File: src/rtl/uart_tx_result_fifo.sv
// Result byte queue feeding uart_tx: buffers up to 2**ADDR_BITS bytes and sequences
// them out over the tx_start / tx_done_tick handshake.
module uart_tx_result_fifo #(
    parameter int unsigned NB_BITS   = 8,
    parameter int unsigned ADDR_BITS = 2
) (
    input  logic                 clk,
    input  logic                 reset,
    input  logic [NB_BITS-1:0]   i_data,
    input  logic                 i_push,
    input  logic                 i_tx_done,
    output logic                 o_tx_start,
    output logic [NB_BITS-1:0]   o_tx_data,
    output logic                 o_full,
    output logic                 o_empty,
    output logic [ADDR_BITS:0]   o_count,
    output logic                 o_overflow
);

    localparam int unsigned           Depth    = 1 << ADDR_BITS;
    localparam logic [ADDR_BITS:0]    DepthCnt = (ADDR_BITS+1)'(Depth);

    typedef enum logic [1:0] {StIdle, StStart, StWait} state_e;

    state_e                 state_q, state_d;
    logic [NB_BITS-1:0]     mem [Depth];
    logic [ADDR_BITS-1:0]   wr_ptr_q, wr_ptr_d;
    logic [ADDR_BITS-1:0]   rd_ptr_q, rd_ptr_d;
    logic [ADDR_BITS:0]     count_q, count_d;
    logic [NB_BITS-1:0]     tx_data_q, tx_data_d;
    logic                   overflow_q, overflow_d;
    logic                   full, push_ok, pop;

    assign full    = (count_q == DepthCnt);
    // Full is taken from the registered count, so a same-cycle pop never frees a slot.
    assign push_ok = i_push && !full;
    assign pop     = (state_q == StWait) && i_tx_done;

    always_comb begin
        wr_ptr_d   = wr_ptr_q;
        rd_ptr_d   = rd_ptr_q;
        count_d    = count_q;
        overflow_d = overflow_q | (i_push & full);
        if (push_ok) wr_ptr_d = wr_ptr_q + ADDR_BITS'(1);
        if (pop)     rd_ptr_d = rd_ptr_q + ADDR_BITS'(1);
        case ({push_ok, pop})
            2'b10:   count_d = count_q + (ADDR_BITS+1)'(1);
            2'b01:   count_d = count_q - (ADDR_BITS+1)'(1);
            default: count_d = count_q;
        endcase
    end

    // The head byte stays counted until its frame is done; it is popped from WAIT.
    always_comb begin
        state_d   = state_q;
        tx_data_d = tx_data_q;
        unique case (state_q)
            StIdle: begin
                if (count_q != '0) begin
                    state_d   = StStart;
                    tx_data_d = mem[rd_ptr_q];
                end
            end
            StStart: state_d = StWait;
            StWait:  if (i_tx_done) state_d = StIdle;
            default: state_d = StIdle;
        endcase
    end

    always_ff @(posedge clk) begin
        if (reset) begin
            state_q    <= StIdle;
            wr_ptr_q   <= '0;
            rd_ptr_q   <= '0;
            count_q    <= '0;
            tx_data_q  <= '0;
            overflow_q <= 1'b0;
        end else begin
            state_q    <= state_d;
            wr_ptr_q   <= wr_ptr_d;
            rd_ptr_q   <= rd_ptr_d;
            count_q    <= count_d;
            tx_data_q  <= tx_data_d;
            overflow_q <= overflow_d;
        end
    end

    always_ff @(posedge clk) begin
        if (!reset && push_ok) mem[wr_ptr_q] <= i_data;
    end

    assign o_tx_start = (state_q == StStart);
    assign o_tx_data  = tx_data_q;
    assign o_full     = full;
    assign o_empty    = (count_q == '0);
    assign o_count    = count_q;
    assign o_overflow = overflow_q;

endmodule
File: config.mk
export PLATFORM = asap7
export DESIGN_NAME = uart_tx_result_fifo
export DESIGN_NICKNAME = d
export VERILOG_FILES = /design/src/rtl/uart_tx_result_fifo.sv
export SDC_FILE = /design/constraint.sdc
export NUM_CORES = 1
export LEC_CHECK = 0
export BUFFER_PORTS_ARGS = -buffer_cell BUFx2_ASAP7_75t_R
export CAP_MARGIN = 20
export CELL_PAD_IN_SITES_DETAIL_PLACEMENT = 0
export CELL_PAD_IN_SITES_GLOBAL_PLACEMENT = 2
export CORE_MARGIN = 2
export CORE_UTILIZATION = 38
export CORNER = BC
export CTS_CLUSTER_SIZE = 30
export DETAILED_ROUTE_END_ITERATION = 8
export MAX_ROUTING_LAYER = M5
export PLACE_DENSITY_LB_ADDON = 0.12
export SLEW_MARGIN = 20
export SYNTH_ARGS = -nofsm -noshare
export SYNTH_HDL_FRONTEND = slang
export SYNTH_SLANG_ARGS = --single-unit
File: constraint.sdc
# times in ps, capacitances in fF
create_clock -name clk -period 230 [get_ports clk]
set_clock_uncertainty 5 [all_clocks]
set_input_delay 23 -clock clk [delete_from_list [all_inputs] [get_ports clk]]
set_output_delay 23 -clock clk [all_outputs]
set_load 2 [all_outputs]
Word-level counts from Yosys, hierarchy flattened
Memories as Yosys holds them, arrays and structs flattened. A register that Yosys moved wholly into a read port is not among the register bits. Cells that the tools add are included.

Equality and inequality tests: 7. Bitwise gates (word level): 2. Add/sub/neg operators: 4. Reductions and logical operators: 11. Muxes and demuxes: 6.

Operators with widths (count): 2-bit case mux with 3 select lines (1); 3-bit case mux with 2 select lines (1); 2-bit by 1-bit adder with 2-bit output (second input constant) (2); 2-bit by 1-bit == test with 1-bit output (second input constant) (2); 2-bit == test (second input constant) (2); 2-bit two-way mux (2); 2-bit != test (second input constant) (2); 2-bit AND reduction (2); 3-bit by 1-bit adder with 3-bit output (second input constant) (1); 3-bit == test (second input constant) (1); 1-bit logical AND (3); 3-bit zero test (1); 3-bit nonzero test (1); 3-bit by 1-bit subtractor with 3-bit output (second input constant) (1); 1-bit zero test (2); 2-bit zero test (1); 1-bit two-way mux (2); 2-bit nonzero test (1); 1-bit bitwise AND (1); 1-bit bitwise OR (1).

Memories kept: 1. Output and inout bits: 15. Input bits: 12. Logic and storage cells: 36. Memory bits (writable): 32. Flip-flop bits (word level): 10.

Memories: mem (words 4, bits a word 8, read ports 1, clocked after Yosys merged registers in 1, wr ports 1, RTL line 26) `logic [NB_BITS-1:0] mem [Depth];`.

Longest topological paths before layout
Gate-level depths: netlist (run 1).

Word-level depth: 6. Depth in mapped cells: 7. Mapped depth without buffers: 5.

Worst setup path before layout (run 1)
OpenSTA, ideal clock, no wires.

Path type: register to register. Start point: reg count_q[0] (netlist: o_count[0]). End point: mem mem[3][0]. Clock period less this slack: 187.3 ps. Cell stages (with the launch flop): 8. Library setup time: 15.0 ps. Required time: 210.0 ps. Path slack: 42.7 ps. Buffers on the path: 2. Arrival time: 167.2 ps. Path through: DFFHQNx1 > NAND2x2 > OAI21x1 > OR4x1 > BUFx3 > BUFx4f > NAND2x1 > OA21x2.

Cells in the longest elaborated chain, start to end: 6.

RTL lines: from (decl) (RTL line 29) `logic [ADDR_BITS:0] count_q, count_d;`; from (signal assigned) (RTL line 82) `count_q <= count_d;`; 3-bit == test (RTL line 34) `assign full = (count_q == DepthCnt);`; 1-bit zero test (RTL line 36) `assign push_ok = i_push && !full;`; 1-bit logical AND (RTL line 36); 1-bit logical AND (RTL line 89) `if (!reset && push_ok) mem[wr_ptr_q] <= i_data;`; 1-bit two-way mux (RTL line 89); 1-bit two-way mux (implied by the code) (RTL line 89); to (decl) (RTL line 26).

No other way between the ends.

Worst setup path in the final report (run 1)
Start point: reg count_q[0] (netlist: o_count[0]). End point: mem mem[3][2].

The elaborated chain is that of the path after synthesis.

==> results.tsv, run 1 <==
stage	metric	value	unit
floorplanning	die-area	181.0	um^2
global_route	track_usage	0.05158	
layout	final_cells	368	
global_route	grt_pass1_wl	919	um
placed_design	place_congestion	0.5562	
power	p_leak	0.02282	uW
synthesis	ys_ff_latch	50	
global_route	grt_max_degree	36	
power	ir_drop	5.146	mV
clock_network	h-tree-depth	2	
worst_setup_path	path_delay_family	simple AND/OR/NAND/NOR gates	
placed_design	place_area	36.26	um^2
clock_network	cts_sinks	50	
detailed_routing	drt_wl_total	579	um
worst_setup_path	critical-path-slowest-cell	DFFHQNx1	
floorplanning	die_w	13.45	um
worst_hold_path	worstHoldStart	i_push	
floorplanning	coreArea	86.26	um^2
layout	syn2layout_area_growth	11.03	%
timing	tightest_slew	49.09	ps
worst_setup_path	cp.arrival	220	ps
synthesis	synth.avg_cell_area	0.1277	um^2
outcome	outcome	finished clean	
clock_network	cts_tree	built	
placed_design	hpwlAfterDp	402.2	um
synthesis	ys_types	22	
global_route	overflow	0	
synthesis	synth_top_area_frac	0.4294	
detailed_routing	via_count	2096	
layout	fin_area	37.70	um^2
synthesis	syn_area	33.96	um^2
synthesis	synthTopCellsByArea	DFFHQNx1, NAND2x1, NOR2x1	
detailed_routing	wire_per_inst	1.573	um
worst_setup_path	worst-setup-path-type	flop to flop	
placed_design	place_inst	350	
timing	setup_viol	0	
power	total_power	1053	uW
worst_setup_path	required	258	ps
run	max-cap-violations	0	
detailed_routing	drc	0	
placed_design	port_buffers	26	
timing	finalHoldViolations	0	
clock_network	cts.clk_slew.worst_paths	33	ps
clock_network	insertion_delay	42	ps
synthesis	ys_seq_area_frac	0.4294	
synthesis	synth_top_cell_by_area	DFFHQNx1	
layout	final_common_cell	DFFHQNx1	
layout	layout_common_cells	DFFHQNx1, BUFx2, INVx1	
worst_setup_path	start_kind	flop	
layout	post-route-util	0.4371	
timing	rsz0062_at_grt	false	
global_route	grt_pass1_vias	1807	
clock_network	clk_path_buf_depth	2	
worst_setup_path	worstPathCellList	NAND2x2, OAI21x1, OR4x1, BUFx3, NAND2x1, OA21x2	
power	p_per_area	27920	nW/um^2
synthesis	netlist_instances	266	
clock_network	cts_setup_buffers	0	
floorplanning	top_level_ports	27	
synthesis	syn_nets	278	
floorplanning	die_h	13.45	um
worst_setup_path	cp_max_fo	16	
layout	antennaDiodeCount	0	
timing	max_freq	5227	MHz
detailed_routing	antenna_left	0	
timing	period_minus_slack	191.3	ps
clock_network	root_buffer	BUFx2	
detailed_routing	firstDrtPassIters	2	
layout	layout-drive-gt1-share	0.3200	
clock_network	cts_buffers	5	
worst_setup_path	crit_start	o_count[0]	
floorplanning	rows	34	
detailed_routing	viasPerCell	5.696	
timing	fin_setup_tns	0	ps
floorplanning	start_util	0.3937	
worst_hold_path	holdCritPathClass	input pin to flop	
worst_setup_path	cp.buffers_inverters	1	
timing	fin_crit_sh	0.8318	
timing	drv_slew	0	
detailed_routing	drtIter0Drc	50	
layout	nNetsFinal	311	
timing	relSlewSlack	0.8466	
worst_setup_path	cpPeakStageDelay	55	ps
synthesis	yosysWarnings	1	
worst_setup_path	end_kind	flop	
worst_setup_path	timing.rr.start	o_count[0]	
[path summary, 6_finish.rpt]
check	to	slack, ps	cells past startpoint
setup reg to reg	mem[3][2]	39	6
hold reg to reg	o_tx_data[0]	41	2
setup / recovery	mem[3][2]	39	6
hold / removal	wr_ptr_q[0]	1	4
[final cells by class]
class,count,area (um^2)
Inverter,35,1.531
Fill cell,484,48.55
Tap cell,68,1.983
Clock buffer,8,0.7144
Timing Repair Buffer,44,3.383
Sequential cell,50,14.58
Multi-Input combinational cell,163,15.51
[tightest hold or removal path, cell delays in order]
cell     delay [ps]
BUFx2            14
OAI21x1           9
NAND2x1           6
AND3x1           12
[flip-flops by register name, summed over array words and instances, names as in the netlist]
| signal | count |
|---|---|
| o_overflow | 1 |
| mem | 32 |
| o_tx_data | 8 |
| state_q | 2 |
| rd_ptr_q | 2 |
| wr_ptr_q | 2 |
| o_count | 3 |
[cell families after synthesis]
kind of cell	share of synthesized area
AO/OA/AOI/OAI	0.1726
XOR/XNOR	0.01889
buffers and inverters	0.1138
flip-flops	0.4294
AND/OR/NAND/NOR	0.2653
[synth_stat cells]
library cell	count
AND2x2	5
AND3x1	11
AND3x2	1
AND4x1	6
AO21x1	23
AO21x2	6
BUFx12f	3
BUFx2	6
BUFx3	3
BUFx4f	1
BUFx6f	5
DFFHQNx1	50
INVx1	35
NAND2x1	34
NAND2x2	1
NOR2x1	30
OA211x2	17
OA21x2	10
OAI21x1	2
OR3x1	12
OR4x1	1
XNOR2x2	4
[what timing repair did]
| item | 4_1_cts | 5_1_grt |
|---|---|---|
| hold buffers | 10 | 0 |
| endpoints found under the hold margin | 35 | 0 |
| resized for setup | 0 | 0 |
[metrics by stage]
stage                     hold WS, ps  setup WS [ps]
after floorplan                 14.31          42.73
after global placement          34.46          43.00
after detailed placement        34.54          41.07
after CTS                      0.7297          40.01
after global routing           0.2507          33.35
final                           1.283          38.69
[per-layer routing]
layer	share of wire	routed length [um]	track usage	up-vias
M7	0	0	-	-
M6	0	0	-	0
M5	0.024	14	0.01146	0
M4	0.047	27	0.01295	13
M3	0.41	236	0.06662	55
M2	0.52	301	0.1033	1105
M1	-	-	-	923
[report_power, final]
group	internal [uW]	switching, uW
Sequential	481	71.3
Clock	61.0	105
Combinational	194	140
No activity file was read; power rests on OpenSTA's default activity.
==> run 2, diff against run 1 <==
--- a/config.mk
+++ b/config.mk
@@ -5,6 +5,7 @@
 export SDC_FILE = /design/constraint.sdc
 export NUM_CORES = 1
 export LEC_CHECK = 0
+export ABC_AREA = 1
 export BUFFER_PORTS_ARGS = -buffer_cell BUFx2_ASAP7_75t_R
 export CAP_MARGIN = 20
 export CELL_PAD_IN_SITES_DETAIL_PLACEMENT = 0
==> constraint.sdc (replaced) <==
# times in ps, capacitances in fF
create_clock -name clk -period 195 [get_ports clk]
set_clock_uncertainty 5 [all_clocks]
set_input_delay 19.5 -clock clk [delete_from_list [all_inputs] [get_ports clk]]
set_output_delay 19.5 -clock clk [all_outputs]
set_load 2 [all_outputs]
==> run 2 against run 1 <==
Against the previous run: combinational power is 7.8% lower; synthesized cell count rose by 0.38%; maximum frequency up 2.6%; clock power grew 16%; global-route usage increased by 0.36 points; die area is 0.98% lower; critical endpoint is now mem[3][1]; largest cell class unchanged; first-iteration DRC count shrank 42%; final cell count increased by 4.6%; synthesized area decreased by 1.4%; clock-buffer cell count is 3 lower; sequential cell count is the same.
==> results.tsv, run 2 <==
stage	metric	value	unit	change
synthesis	yosys_most_used_dff	DFFHQNx1		unchanged
detailed_routing	firstDrtPassIters	2		unchanged
global_route	grt_pass1_vias	2117		was 1807
global_route	grt_max_degree	18		was 36
clock_network	h-tree-depth	2		unchanged
timing	period_minus_slack	186.6	ps	was 191.3 ps
synthesis	ys_ff_latch	50		unchanged
synthesis	syn_area	33.49	um^2	was 33.96 um^2
synthesis	synthXorXnorAreaFrac	0.004789		was 0.01889
power	clockPowerShare	0.178		was 0.158
worst_setup_path	required	225	ps	was 258 ps
power	ir_drop	5.296	mV	was 5.146 mV
timing	fin_crit_sh	0.9567		was 0.8318
power	power_frac_comb	0.283		was 0.317
layout	syn2layout_area_growth	16.54	%	was 11.03%
layout	nFillCells	480		was 484
power	p_per_area	27850	nW/um^2	was 27920 nW/um^2
power	total_power	1087	uW	was 1053 uW
global_route	grt_pass1_wl	988	um	was 919 um
worst_hold_path	holdCritPathClass	input pin to flop		unchanged
worst_hold_path	hold_depth	4		unchanged
synthesis	yosysWarnings	1		unchanged
synthesis	async_reset_ff_frac	0		unchanged
floorplanning	coreArea	85.26	um^2	was 86.26 um^2
detailed_routing	drc	0		unchanged
timing	setup_viol	0		unchanged
placed_design	place_area	36.97	um^2	was 36.26 um^2
synthesis	syn_nets	279		was 278
worst_setup_path	cpPeakStageDelay	54	ps	was 55 ps
synthesis	synthSimpleGateAreaFrac	0.2712		was 0.2653
detailed_routing	antenna_left	0		unchanged
layout	fin_area	39.03	um^2	was 37.70 um^2
clock_network	clk_path_buf_depth	2		unchanged
clock_network	cts_buffers	5		unchanged
detailed_routing	wl_m2	289	um	was 301 um
floorplanning	die-area	179.2	um^2	was 181.0 um^2
worst_setup_path	end_kind	flop		unchanged
floorplanning	start_util	0.3928		was 0.3937
layout	layout_common_cells	BUFx2, AO21x1, DFFHQNx1		was DFFHQNx1, BUFx2, INVx1
worst_setup_path	reg2reg_depth	5		was 6
power	p_sw	342.0	uW	was 316.6 uW
timing	drv_slew	0		unchanged
detailed_routing	dr_wl_m3	266	um	was 236 um
power	p_int	744.8	uW	was 736.1 uW
synthesis	ys_seq_area_frac	0.4354		was 0.4294
floorplanning	rows	34		unchanged
clock_network	cts_tree	built		unchanged
synthesis	synthTopCellsByArea	DFFHQNx1, AO21x1, NAND2x1		was DFFHQNx1, NAND2x1, NOR2x1
clock_network	insertion_delay	44	ps	was 42 ps
timing	rsz0062_at_grt	false		unchanged
placed_design	hpwlAfterDp	442.9	um	was 402.2 um
layout	nNetsFinal	328		was 311
power	p_sw_frac	0.3147		was 0.3007
global_route	track_usage	0.05523		was 0.05158
synthesis	synth_top_area_frac	0.4354		was 0.4294
detailed_routing	wire_per_inst	1.579	um	was 1.573 um
detailed_routing	via_count	2187		was 2096
layout	post-route-util	0.4578		was 0.4371
synthesis	synthTopCellsByCount	DFFHQNx1, AO21x1, NAND2x1		was DFFHQNx1, INVx1, NAND2x1
outcome	outcome	finished clean		unchanged
synthesis	yosysMostFrequentCell	DFFHQNx1		unchanged
synthesis	ys_types	22		unchanged
floorplanning	die_h	13.39	um	was 13.45 um
power	p_seq_frac	0.539		was 0.525
worst_setup_path	worst-setup-path-type	flop to flop		unchanged
clock_network	cts_resized	0		unchanged
synthesis	synth_compound_area_frac	0.2151		was 0.1726
worst_setup_path	worstPathCellList	NAND2x2, OAI21x1, NOR2x2, NAND2x2, OA21x2		was NAND2x2, OAI21x1, OR4x1, BUFx3, NAND2x1, OA21x2
clock_network	root_buffer	BUFx2		unchanged
timing	max_freq	5360	MHz	was 5227 MHz
layout	largest_register_ffs	32		unchanged
timing	tightest_slew	70.82	ps	was 49.09 ps
detailed_routing	drt_wl_total	608	um	was 579 um
timing	finalHoldViolations	0		unchanged
synthesis	synth_comb_area_leader	simple AND/OR/NAND/NOR gates		unchanged
timing	relSlewSlack	0.7787		was 0.8466
detailed_routing	drtIter0Drc	29		was 50
clock_network	cts_setup_buffers	0		unchanged
placed_design	port_buffers	26		unchanged
global_route	overflow	0		unchanged
placed_design	place_congestion	0.5643		was 0.5562
floorplanning	die_w	13.39	um	was 13.45 um
worst_setup_path	cp.arrival	217	ps	was 220 ps
layout	layout-drive-gt1-share	0.3060		was 0.3200
floorplanning	top_level_ports	27		unchanged
run	max-cap-violations	0		unchanged
synthesis	netlist_instances	267		was 266
detailed_routing	wl_m4	35	um	was 27 um
synthesis	synthAdderAreaFrac	0		unchanged
power	p_leak	0.02339	uW	was 0.02282 uW
worst_setup_path	critical-path-slowest-cell	DFFHQNx1		unchanged
worst_setup_path	cpMostUsedCell	NAND2x2		
layout	largest-register	mem		unchanged
layout	antennaDiodeCount	0		unchanged
clock_network	cts.clk_slew.worst_paths	36	ps	was 33 ps
detailed_routing	viasPerCell	5.681		was 5.696
synthesis	synth_top_cell_by_area	DFFHQNx1		unchanged
clock_network	cts_sinks	50		unchanged
worst_setup_path	start_kind	flop		unchanged
layout	final_common_cell	BUFx2		was DFFHQNx1
worst_setup_path	cp_max_fo	16		unchanged
synthesis	synth.avg_cell_area	0.1254	um^2	was 0.1277 um^2
-- run 2: kinds of logic after synthesis --
kind of cell,count (synthesis)
AND/OR/NAND/NOR,98
XOR/XNOR,1
buffers and inverters,41
flip-flops,50
AO/OA/AOI/OAI,77
-- run 2: final timing paths --
check,start,endpoint,slack (ps)
setup / recovery,o_count[1],mem[3][1],8
setup reg to reg,o_count[1],mem[3][1],8
hold / removal,i_tx_done,state_q[1],3
hold reg to reg,mem[3][1],mem[3][1],41
-- run 2: power groups by stage --
stage / clock network, uW / registers [uW] / logic, uW
global placement: 0 / 602 / 302
detailed placement: 0 / 601 / 303
CTS: 198 / 587 / 312
floorplan: 0 / 595 / 253
finish: 193 / 586 / 308
global route: 207 / 592 / 327
-- run 2: what timing repair did --
| action | CTS | global route |
|---|---|---|
| hold buffers | 19 | 0 |
| endpoints found under the setup margin | 0 | 0 |
| endpoints found under the hold margin | 36 | 0 |
-- run 2: final cells by class --
cell class | count | area (um^2) | share of cell area
Inverter | 31 | 1.385 | 0.03549
Clock buffer | 5 | 0.3645 | 0.009339
Timing Repair Buffer | 52 | 3.951 | 0.1012
Sequential cell | 50 | 14.59 | 0.3739
Clock inverter | 3 | 0.3062 | 0.007845
Multi-Input combinational cell | 176 | 16.45 | 0.4214
Tap cell | 68 | 1.983 | 0.05080
-- run 2: worst max-delay path: cells and delay by family (launching register included) --
kind,cells,cell delay (ps)
AND/OR/NAND/NOR,3,68
flip-flops,1,54
AO/OA/AOI/OAI,2,46
-- run 2: per-layer routing --
layer  global-route usage  up-vias  share of wire
M5                0.01333        0          0.028
M3                0.08027       61           0.44
M1                      -      948              -
M6                      -        0              0
M2                0.09771     1165           0.48
M4                0.01522       13          0.058
M7                      -        -              0
-- run 2: stage by stage --
stage,worst slack (ps),instances,hold WS [ps],setup TNS (ps)
5_1_grt,0.8019,385,1.945,0
3_5_place_dp,9.806,358,35.04,0
3_3_place_gp,12.05,358,34.76,0
2_1_floorplan,-0.7423,267,16.84,-0.7423
6_report,8.448,385,2.800,0
4_1_cts,8.421,385,1.447,0
